### config.mk
export PLATFORM = asap7
export DESIGN_NAME = regfile_dump_flat
export DESIGN_NICKNAME = d
export VERILOG_FILES = /design/src/rtl/regfile_pkg.sv /design/src/rtl/regfile_dump_if.sv /design/src/rtl/regfile_dump.sv /design/src/flat_wrapper.sv
export SDC_FILE = /design/constraint.sdc
export NUM_CORES = 1
export LEC_CHECK = 0
export BUFFER_PORTS_ARGS = -buffer_cell BUFx2_ASAP7_75t_R
export CELL_PAD_IN_SITES_DETAIL_PLACEMENT = 0
export CELL_PAD_IN_SITES_GLOBAL_PLACEMENT = 1
export CORE_MARGIN = 0.75
export CORE_UTILIZATION = 25
export CORNER = BC
export DETAILED_ROUTE_END_ITERATION = 8
export PLACE_DENSITY = 0.63
export SYNTH_ARGS = -nofsm -noshare
export SYNTH_HDL_FRONTEND = slang
export SYNTH_SLANG_ARGS = --single-unit
export TNS_END_PERCENT = 10
### constraint.sdc
# times in ps, capacitances in fF
create_clock -name clk -period 240 [get_ports clk]
set_input_delay 12 -clock clk [delete_from_list [all_inputs] [get_ports clk]]
set_output_delay 12 -clock clk [all_outputs]
set_load 0.5 [all_outputs]
### src/rtl/regfile_pkg.sv
// -----------------------------------------------------------------------------
// regfile_pkg
// Shared definitions for the register file and its debug read-out engine.
//   XLEN         register data width
//   REG_COUNT    number of architectural registers (x0..x31)
//   dump_state_t states of the regfile_dump walker
// -----------------------------------------------------------------------------
package regfile_pkg;

   localparam int XLEN      = 32;
   localparam int REG_COUNT = 32;

   typedef enum logic [1:0] {
      IDLE = 2'd0,
      READ = 2'd1,
      SEND = 2'd2,
      DONE = 2'd3
   } dump_state_t;

endpackage : regfile_pkg

### src/rtl/regfile_dump_if.sv
// -----------------------------------------------------------------------------
// regfile_dump_if
// Bundles the dump engine's control, register-file read port and output stream.
//   start      request a dump (consumer -> engine)
//   rs/rdata   register-file read port (address out, combinational data in)
//   out_*      valid/ready beat stream carrying (address, data) pairs
//   busy/done  dump in progress / single-cycle completion pulse
// master: the dump engine.  slave: the register file / consumer side.
// -----------------------------------------------------------------------------
interface regfile_dump_if #(
   parameter int AW   = 5,
   parameter int XLEN = regfile_pkg::XLEN
) ();

   logic            start;
   logic [AW-1:0]   rs;
   logic [XLEN-1:0] rdata;
   logic            out_valid;
   logic            out_ready;
   logic [AW-1:0]   out_addr;
   logic [XLEN-1:0] out_data;
   logic            busy;
   logic            done;

   modport master (
      input  start, rdata, out_ready,
      output rs, out_valid, out_addr, out_data, busy, done
   );

   modport slave (
      output start, rdata, out_ready,
      input  rs, out_valid, out_addr, out_data, busy, done
   );

endinterface : regfile_dump_if

### src/rtl/regfile_dump.sv
// -----------------------------------------------------------------------------
// regfile_dump
// Debug read-out engine: on start, walks the register-file read port from x0
// to x(REG_COUNT-1) and streams each (address, data) pair over valid/ready.
// Ports:
//   clk   rising-edge clock
//   rst   asynchronous active-high reset
//   bus   regfile_dump_if.master (start, rs/rdata, out_*, busy, done)
// Every output comes straight from a flop; nothing combinational reaches an
// output from out_ready or rdata.
// -----------------------------------------------------------------------------
module regfile_dump #(
   parameter int REG_COUNT = regfile_pkg::REG_COUNT,
   parameter int AW        = $clog2(REG_COUNT),
   parameter int XLEN      = regfile_pkg::XLEN
) (
   input  logic           clk,
   input  logic           rst,
   regfile_dump_if.master bus
);

   import regfile_pkg::*;

   localparam logic [AW-1:0] LAST_ADDR = AW'(REG_COUNT - 1);

   dump_state_t     state_q, state_d;
   logic [AW-1:0]   rs_q, rs_d;
   logic            valid_q, valid_d;
   logic [AW-1:0]   addr_q, addr_d;
   logic [XLEN-1:0] data_q, data_d;
   logic            busy_q, busy_d;
   logic            done_q, done_d;

   // NOTE: sequential state uses non-blocking assignments only, so every flop
   // samples the pre-edge value of its neighbours regardless of process order.
   always_ff @(posedge clk or posedge rst) begin
      if (rst) begin
         state_q <= IDLE;
         rs_q    <= '0;
         valid_q <= 1'b0;
         addr_q  <= '0;
         data_q  <= '0;
         busy_q  <= 1'b0;
         done_q  <= 1'b0;
      end else begin
         state_q <= state_d;
         rs_q    <= rs_d;
         valid_q <= valid_d;
         addr_q  <= addr_d;
         data_q  <= data_d;
         busy_q  <= busy_d;
         done_q  <= done_d;
      end
   end

   // NOTE: every variable gets its hold value first so that no path through
   // the case statement leaves one unassigned (which would infer a latch).
   always_comb begin
      state_d = state_q;
      rs_d    = rs_q;
      valid_d = valid_q;
      addr_d  = addr_q;
      data_d  = data_q;

      unique case (state_q)
         IDLE: begin
            if (bus.start) begin
               state_d = READ;
               rs_d    = '0;
            end
         end
         READ: begin
            // rdata answers rs in the same cycle; this snapshot is the beat,
            // so later writes to the register cannot disturb it.
            state_d = SEND;
            data_d  = bus.rdata;
            addr_d  = rs_q;
            valid_d = 1'b1;
         end
         SEND: begin
            if (valid_q && bus.out_ready) begin
               valid_d = 1'b0;
               if (addr_q == LAST_ADDR) begin
                  state_d = DONE;
               end else begin
                  rs_d    = rs_q + AW'(1);
                  state_d = READ;
               end
            end
         end
         DONE: begin
            state_d = IDLE;
         end
         default: begin
            state_d = IDLE;
         end
      endcase

      // busy/done are decoded from the next state so they can be registered
      // and still line up with the state they describe.
      busy_d = (state_d != IDLE);
      done_d = (state_d == DONE);
   end

   assign bus.rs        = rs_q;
   assign bus.out_valid = valid_q;
   assign bus.out_addr  = addr_q;
   assign bus.out_data  = data_q;
   assign bus.busy      = busy_q;
   assign bus.done      = done_q;

endmodule : regfile_dump

### src/flat_wrapper.sv
// flat-port wrapper written by rule: the top's interface ports become plain ports
module regfile_dump_flat import regfile_pkg::*;
#(
   parameter int REG_COUNT = regfile_pkg::REG_COUNT,
   parameter int AW        = $clog2(REG_COUNT),
   parameter int XLEN      = regfile_pkg::XLEN
)
  (clk, rst, bus_start, bus_rdata, bus_out_ready, bus_rs, bus_out_valid, bus_out_addr, bus_out_data, bus_busy, bus_done);
  regfile_dump_if #(.AW(AW), .XLEN(XLEN)) bus_i ();
  input  logic clk;
  input  logic rst;
  input wire logic [$bits(bus_i.start)-1:0] bus_start;
  input wire logic [$bits(bus_i.rdata)-1:0] bus_rdata;
  input wire logic [$bits(bus_i.out_ready)-1:0] bus_out_ready;
  output wire logic [$bits(bus_i.rs)-1:0] bus_rs;
  output wire logic [$bits(bus_i.out_valid)-1:0] bus_out_valid;
  output wire logic [$bits(bus_i.out_addr)-1:0] bus_out_addr;
  output wire logic [$bits(bus_i.out_data)-1:0] bus_out_data;
  output wire logic [$bits(bus_i.busy)-1:0] bus_busy;
  output wire logic [$bits(bus_i.done)-1:0] bus_done;
  assign bus_i.start = bus_start;
  assign bus_i.rdata = bus_rdata;
  assign bus_i.out_ready = bus_out_ready;
  assign bus_rs = bus_i.rs;
  assign bus_out_valid = bus_i.out_valid;
  assign bus_out_addr = bus_i.out_addr;
  assign bus_out_data = bus_i.out_data;
  assign bus_busy = bus_i.busy;
  assign bus_done = bus_i.done;
  regfile_dump #(.REG_COUNT(REG_COUNT), .AW(AW), .XLEN(XLEN)) u_core (.clk(clk), .rst(rst), .bus(bus_i));
endmodule
==> reports/metrics.csv, run 1 <==
metric;value;unit
drt_iter0_drc;59;
grt_pass1_wl;1.21;mm
p_leak;20.8;nW
synth_most_common_cell;INVx1;
path_buf_inv;0;
root_buffer;BUFx4;
yosysWarningCount;1;
cts_resized;0;
drtAntennaViolNets;0;
synth-seq-cells;47;
fp.dieH;12.6;um
synth_common_cells;INVx1, DFFASRHQNx1, AO21x1;
clkLatencyLatePin;43;ps
cp_top_family;simple AND/OR/NAND/NOR gates;
fin_nets;443;
synth_flop_cell;DFFASRHQNx1;
combPwrFrac;0.525;
die-area;160;um^2
num_rows;41;
swShare;0.331;
dr.pass1.iters;3;
synth_top_cell_by_area;DFFASRHQNx1;
place.gp.congestion;0.515;
grt_pass1_vias;2635;
clk_transition_reported_paths;20;ps
drive_gt1_frac;0.498;
power.internal;1.03;mW
synth.distinct_cells;20;
cts_buffers;5;
netlist_top_cells_area;DFFASRHQNx1, OA21x2, AO21x1, INVx1, BUFx2;
crit_chain;OR5x1, AND5x2, OR3x1, OA211x2;
clkPwrFrac;0.118;
numPortBuffers;80;
slew_violations;0;
clk_path_buf_depth;2;
crit_arrival;216;ps
hold_class;input port to register;
yosysTopAreaCellShare;0.574;
final.setup.tns;0;ps
fin_crit;177;ps
worst_slew_margin_rel;0.646;
num_antenna_cells;0;
period_share;0.739;
power_frac_seq;0.356;
hold_viol;0;
grtUsageTotal;0.0579;
max_stage_delay;46;ps
ios;81;
start_util;0.252;
cp_slowest_cell;DFFASRHQNx1;
synthesis.area;31.0;um^2
vias;2645;
grt_remaining_overflow;0;
viasPerCell;5.40;
fmax;5640;MHz
cp-end-kind;register;
crit_fanout;8;
avgRoutedWirePerCell;1.50;um
worst-slew-pin-transition;113;ps
maxCapViolCount;0;
post_dp_cell_area;41.0;um^2
syn2layout_area_growth;50.6;%
rsz0062_at_grt;false;
cts_tree;done;
setup_viol;0;
grt_max_degree;48;
required;279;ps
power_per_cell_area;33000;nW/um^2
synth-async-reset-ratio;1.00;
routed_wirelength;734;um
synth_cells;213;
die_x;12.6;um
switchingPower;0.510;mW
core_area;123;um^2
path_class;register to register;
fillers;643;
skew;2.46;ps
clkSinkCount;47;
cts_max_level;2;
final_area;46.8;um^2
peakVddDrop;8.34;mV
seq_area_frac_synth;0.574;
drc;0;
status;completed;
dp.final_hpwl;487;um
critPathLaunchType;register;
synth_area_per_cell;0.146;um^2
[cells in the final DEF (no fill, tap or decap)]
cell           n
BUFx2        149
OR3x1          4
AOI21x1        1
OA21x2        38
AND5x2         1
AND3x1         5
AND4x1         1
NAND2x1        3
NOR3x1         1
OAI22x1        2
BUFx12         1
BUFx6f         1
INVx1         50
OR4x2          1
DFFASRHQNx1   47
TIEHIx1       47
OR2x2          1
BUFx4          5
BUFx3          5
OR5x1          1
AO21x1        40
OA211x2        1
OAI21x1        1
NOR2x1         2
[worst reg2reg max path, stage by stage, from the launching register on]
cell and delay, ps:
DFFASRHQNx1 46, OR5x1 41, AND5x2 34, OR3x1 25, OA211x2 27
[path summary, 6_finish.rpt]
path | startpoint | endpoint | slack, ps | cells after the start
max reg2reg | u_core.bus.out_addr[3] | u_core.bus.rs[1] | 63 | 4
min reg2reg | u_core.bus.out_valid | u_core.bus.out_valid | 43 | 1
max | u_core.bus.out_addr[3] | u_core.bus.rs[1] | 63 | 4
min in group asynchronous | rst | u_core.bus.out_data[16] | 9 | 4
max in group asynchronous | rst | u_core.bus.out_data[29] | 202 | 4
min | bus_out_ready | u_core.bus.done | 4 | 5
[layer usage]
layer / up-vias / routed length, um / share of wire / GRT usage
M1: 1022 / - / - / -
M2: 1434 / 296 / 0.40 / 0.130
M3: 145 / 349 / 0.48 / 0.115
M4: 44 / 59 / 0.080 / 0.0216
M5: 0 / 27 / 0.037 / 0.0184
M6: 0 / 0 / 0 / 0
M7: - / 0 / 0 / 0
[cell families after synthesis]
logic type	synth area share
buffers and inverters	0.0986
and+or+nand+nor	0.0676
DFF	0.574
other	0.00141
AOI/OAI and AO/OA	0.258
[flip-flops by register name, summed over array words and instances (netlist names)]
register,cells
u_core.bus.busy,1
u_core.bus.out_data,32
u_core.bus.rs,5
u_core.state_q,2
u_core.bus.done,1
u_core.bus.out_addr,5
u_core.bus.out_valid,1
[final cells by class]
| type | instances | area [um^2] | area share |
|---|---|---|---|
| Inverter | 50 | 2.19 | 0.0468 |
| Sequential cell | 47 | 17.8 | 0.381 |
| Tie cell | 47 | 2.06 | 0.0440 |
| Tap cell | 82 | 2.39 | 0.0511 |
| Multi-Input combinational cell | 103 | 10.1 | 0.216 |
| Clock buffer | 8 | 0.889 | 0.0190 |
| Timing Repair Buffer | 153 | 11.3 | 0.242 |
[stage by stage]
stage | hold WS, ps | total power, mW | utilization | setup WS, ps | std cells
global placement | 28.4 | 1.35 | 0.333 | 71.4 | 415
CTS | 3.16 | 1.56 | 0.380 | 64.5 | 490
global route | 2.26 | 1.61 | 0.380 | 60.2 | 490
detailed placement | 28.5 | 1.35 | 0.333 | 67.6 | 415
floorplan | 16.9 | 1.14 | - | 75.5 | 259
finish | 4.09 | 1.54 | 0.380 | 62.7 | 490
[power groups by stage]
stage	clock network (mW)	logic [mW]	registers, mW
after floorplan	0	0.585	0.557
after global placement	0	0.791	0.560
after detailed placement	0	0.791	0.560
after CTS	0.188	0.818	0.551
after global routing	0.198	0.861	0.556
final	0.182	0.811	0.550
[what timing repair did]
action,4_1_cts,5_1_grt
hold endpoints to repair,38,0
setup buffers,0,0
hold buffers,67,0
No activity file was read; power rests on OpenSTA's default activity.
==> inputs of run 2 (changes only) <==
Settings changed: PLACE_DENSITY 0.63 to 0.65.
Clock period 240 ps to 150 ps, I/O delays scaled along.
==> run 2 against run 1 <==
  * The flow now finishes with violations (setup timing)
  * Critical path depth is the same
  * Die area did not move
  * Utilization rose by 2.9 points
  * Maximum frequency rose by 9.9%
  * Clock power increased by 26%
  * Register-to-register slack worse by 74 ps
  * Clock-buffer cell count shrank 2
==> reports/metrics.csv, run 2 (synthesis gave the netlist of run 1 again) <==
metric;value;unit;change
status;finished with violations;;
violations;setup timing;;
path_class;register to register;;
cp-end-kind;register;;
place.gp.congestion;0.517;;+0.45%
hold_viol;0;;unchanged
crit_chain;OR5x1, AND5x2, OR3x1, OA211x2;;
dp.final_hpwl;497;um;+2.1%
rr_startpoint;u_core.bus.out_addr[4];;
fmax;6200;MHz;+9.9%
power_per_cell_area;50400;nW/um^2;+53%
finalWorstSetupSlack;-11.4;ps;-74.1 ps
clk_transition_reported_paths;19;ps;about the same
cp_slowest_cell;DFFASRHQNx1;;
grtUsageTotal;0.0586;;+0.000646
maxCapViolCount;0;;unchanged
numPortBuffers;80;;unchanged
m2Wirelength;290;um;-2.0%
grt_pass1_vias;2802;;+6.3%
path_buf_inv;0;;unchanged
vias;2833;;+7.1%
fin_nets;489;;+10%
drc;0;;unchanged
max_stage_delay;44;ps;-2 ps
grt_remaining_overflow;0;;unchanged
period_share;1.08;;+0.337
cp-endpoint;u_core.bus.rs[1];;
drive_gt1_frac;0.549;;+0.0511
fillers;669;;+4.0%
dr.pass1.iters;2;;-1
fin_crit;161;ps;-15.9 ps
crit_arrival;202;ps;-15 ps
avgRoutedWirePerCell;1.40;um;-6.2%
r2r-end;u_core.bus.rs[1];;
die-area;160;um^2;unchanged
crit_fanout;8;;unchanged
routed_wirelength;750;um;+2.2%
setup_viol;5;;+5
wl_m4;50;um;-15%
viasPerCell;5.31;;-1.7%
worst_slew_margin_rel;0.784;;+0.138
top_layer_used;M5;;
cts_tree;done;;
cp_top_family;simple AND/OR/NAND/NOR gates;;
cts_buffers;5;;unchanged
crit_cells;4;;unchanged
total_power;2.54;mW;+65%
dr_wl_m3;379;um;+8.6%
whs;1.10;ps;-2.99 ps
final_common_cell;BUFx2;;
grt_pass1_wl;1.22;mm;+1.1%
r2r_cells;4;;unchanged
cts_max_level;2;;unchanged
syn2layout_area_growth;62.1;%;
postLayoutCoreUtil;0.409;;+0.0290
start_util;0.252;;unchanged
die_x;12.6;um;unchanged
drt_iter0_drc;65;;+10%
num_antenna_cells;0;;unchanged
worst-slew-pin-transition;69.1;ps;-44.3 ps
crit_path_start;u_core.bus.out_addr[4];;
dp_worst_setup_slack;-11.2;ps;-78.8 ps
num_rows;41;;unchanged
p_leak;23.8;nW;+14%
final_cell_mix;BUFx2, INVx1, DFFASRHQNx1, TIEHIx1, AO21x1;;
clkSinkCount;47;;unchanged
clkLatencyLatePin;43;ps;about the same
fp.dieH;12.6;um;unchanged
largest_reg_flops;32;;unchanged
required;190;ps;-89 ps
core_area;123;um^2;unchanged
skew;3.02;ps;+0.558 ps
ios;81;;unchanged
rsz0062_at_grt;true;;
rrSetupSlack;-11;ps;-74 ps
drtAntennaViolNets;0;;unchanged
clk_path_buf_depth;2;;unchanged
hold_class;input port to register;;
critPathLaunchType;register;;
peakVddDrop;15.4;mV;+85%
slew_violations;0;;unchanged
grt_max_degree;48;;unchanged
root_buffer;BUFx4;;
[run 2: cell types whose count changed in the layout (fill, tap and decap cells not counted)]
| cell | delta |
|---|---|
| BUFx6f | +5 |
| INVx2 | +1 |
| INVx1 | -1 |
| BUFx12 | -1 |
| BUFx2 | +30 |
| BUFx3 | +10 |
[run 2: worst min-delay path by stage]
stage / from / endpoint / cells past startpoint
3_5_place_dp: bus_rdata[4] / u_core.bus.out_data[4] / 2
5_1_grt: bus_rdata[6] / u_core.bus.out_data[6] / 4
3_3_place_gp: bus_rdata[21] / u_core.bus.out_data[21] / 2
2_1_floorplan: bus_rdata[0] / u_core.bus.out_data[0] / 1
6_report: bus_rdata[16] / u_core.bus.out_data[16] / 4
4_1_cts: bus_rdata[16] / u_core.bus.out_data[16] / 4
[run 2: what timing repair did]
item | in CTS | in global routing
pin swaps | 8 | 1
hold buffers | 96 | 2
hold endpoints to repair | 83 | 2
resized for setup | 0 | 2
setup endpoints to repair | 5 | 6
setup buffers | 0 | 1
[run 2: power by group]
part | switching [mW] | internal, mW | total (mW)
clock | 0.141 | 0.0892 | 0.230
sequential | 0.0766 | 0.792 | 0.868
combinational | 0.619 | 0.822 | 1.44
[run 2: through the flow]
| step | instance area, um^2 | std cells | setup TNS (ps) |
|---|---|---|---|
| 6_report | 50.3 | 534 | -27.6 |
| 5_1_grt | 50.3 | 534 | -51.0 |
| 4_1_cts | 50.0 | 531 | -22.5 |
| 3_5_place_dp | 42.4 | 429 | -24.9 |
| 3_3_place_gp | 42.4 | 429 | -18.1 |
| 2_1_floorplan | 33.2 | 259 | -97.1 |
[run 2: tightest hold or removal path: stages]
cell    delay, ps
BUFx2          10
BUFx2          12
BUFx2          12
OA21x2         16
[run 2: layer usage]
layer  vias up  GRT usage
M7           -          0
M6           0          0
M5           0     0.0187
M4          55     0.0231
M3         140      0.124
M2        1526      0.120
M1        1112          -
[run 2: area by class of cell]
class,count,area (um^2),area share
Clock buffer,6,0.583,0.0116
Inverter,50,2.20,0.0437
Multi-Input combinational cell,103,10.1,0.201
Sequential cell,47,17.8,0.354
Tap cell,82,2.39,0.0475
Tie cell,47,2.06,0.0408
Timing Repair Buffer,199,15.2,0.301
==> inputs of run 3 (changes only) <==
Settings changed: CORE_UTILIZATION 25 to 36, PLACE_DENSITY 0.65 to 0.84.
==> run 3 against run 2 <==
  * The run still ends with setup timing unresolved
  * Worst setup slack better by 1.5 ps
  * Power fell by 0.95%
  * Wire length down 6.4%
  * Combinational power hardly changed
  * Hold slack improved by 0.67 ps
  * Sequential power about the same
  * Critical path type unchanged
==> reports/metrics.csv, run 3 (synthesis gave the netlist of run 1 again) <==
metric;value;unit;change
drt_iter0_drc;59;;-9.2%
p_leak;23.3;nW;-2.1%
grtUsageTotal;0.0770;;+0.0184
num_rows;34;;-17%
routed_wirelength;702;um;-6.4%
drtAntennaViolNets;0;;unchanged
m2Wirelength;245;um;-16%
rsz0062_at_grt;true;;
ios;81;;unchanged
slew_violations;0;;unchanged
crit_arrival;203;ps;about the same
place.gp.congestion;0.550;;+6.4%
setup_viol;4;;-1
crit_fanout;8;;unchanged
root_buffer;BUFx2;;
vias;2798;;-1.2%
cts_max_level;2;;unchanged
cts_buffers;5;;unchanged
avgRoutedWirePerCell;1.36;um;-3.5%
clk_transition_reported_paths;34;ps;+16 ps
dr_wl_m3;360;um;-5.0%
postLayoutCoreUtil;0.585;;+0.176
viasPerCell;5.40;;+1.8%
r2r_cells;4;;unchanged
start_util;0.366;;+0.114
period_share;1.07;;-0.0103
fp.dieH;10.8;um;-15%
post-place-cells;412;;-4.0%
cp-end-kind;register;;
dp_worst_setup_slack;-7.65;ps;+3.58 ps
dp.final_hpwl;489;um;-1.5%
final_cell_mix;BUFx2, INVx1, DFFASRHQNx1, TIEHIx1, AO21x1;;
die-area;116;um^2;-27%
peakVddDrop;13.2;mV;-14%
wl_m4;64;um;+28%
critPathLaunchType;register;;
maxCapViolCount;0;;unchanged
fmax;6260;MHz;+0.97%
fin_nets;485;;-0.82%
required;193;ps;+3 ps
final_common_cell;BUFx2;;
rrSetupSlack;-10;ps;+2 ps
num_antenna_cells;0;;unchanged
clkSinkCount;47;;unchanged
cts_tree;done;;
worst_slew_margin_rel;0.780;;-0.00397
largest_reg_flops;32;;unchanged
core_area;84.8;um^2;-31%
fin_crit;160;ps;-1.54 ps
top_layer_used;M5;;
grt_remaining_overflow;0;;unchanged
dr.pass1.iters;2;;unchanged
numPortBuffers;80;;unchanged
finalWorstSetupSlack;-9.82;ps;+1.54 ps
grt_max_degree;39;;-19%
whs;1.76;ps;+0.666 ps
final_cells;518;;-3.0%
worst-slew-pin-transition;70.3;ps;+1.27 ps
power_per_cell_area;50700;nW/um^2;+0.54%
clkLatencyLatePin;42;ps;about the same
grt_pass1_wl;1.16;mm;-5.0%
status;finished with violations;;
die_x;10.8;um;-15%
path_class;register to register;;
drc;0;;unchanged
hold_viol;0;;unchanged
final.setup.tns;-18.2;ps;+9.39 ps
drive_gt1_frac;0.549;;about the same
grt_pass1_vias;2835;;+1.2%
clk_path_buf_depth;2;;unchanged
hold_class;input port to asynchronous set/reset pin;;
skew;4.96;ps;+1.94 ps
syn2layout_area_growth;59.7;%;
violations;setup timing;;
run 3: final cells by class:
type                            count  area, um^2
Tie cell                           47        2.06
Fill cell                         450        35.2
Clock inverter                      3       0.277
Timing Repair Buffer              195        14.7
Tap cell                           68        1.98
Sequential cell                    47        17.8
Inverter                           50        2.20
Clock buffer                        5       0.365
Multi-Input combinational cell    103        10.2
run 3: final timing paths:
path                                             start                 endpoint
worst min register to register    u_core.bus.out_valid     u_core.bus.out_valid
worst max-delay path            u_core.bus.out_addr[3]         u_core.bus.rs[1]
max in group asynchronous                          rst  u_core.bus.out_data[29]
min in group clk                         bus_rdata[22]  u_core.bus.out_data[22]
worst min-delay path                               rst   u_core.bus.out_data[4]
worst max register to register  u_core.bus.out_addr[3]         u_core.bus.rs[1]
run 3: per-stage QoR:
stage               instance area [um^2]  power (mW)
finish                              49.6        2.51
global route                        49.6        2.62
CTS                                 49.0        2.52
detailed placement                  41.7        2.23
global placement                    41.7        2.22
floorplan                           33.2        1.85
run 3: worst max-delay path, stage by stage, from the launching register on:
cell and delay [ps]:
DFFASRHQNx1 48, OR5x1 39, AND5x2 26, OR3x1 22
OA211x2 25
run 3: power by group:
group          total [mW]  switching [mW]  internal (mW)
combinational        1.42           0.614          0.808
clock               0.225           0.163         0.0621
sequential          0.868          0.0777          0.790
run 3: routing by layer:
layer / global-route usage / vias to the layer above
M1: - / 1106
M2: 0.161 / 1478
M3: 0.166 / 161
M4: 0.0196 / 53
M5: 0.0267 / 0
M6: 0 / 0
M7: 0 / -
run 3: what timing repair did:
item,in CTS,in global routing
hold buffers,90,7
endpoints found under the setup margin,34,8
hold endpoints to repair,84,7
setup buffers,1,0
resized for setup,1,2
pin swaps,6,2
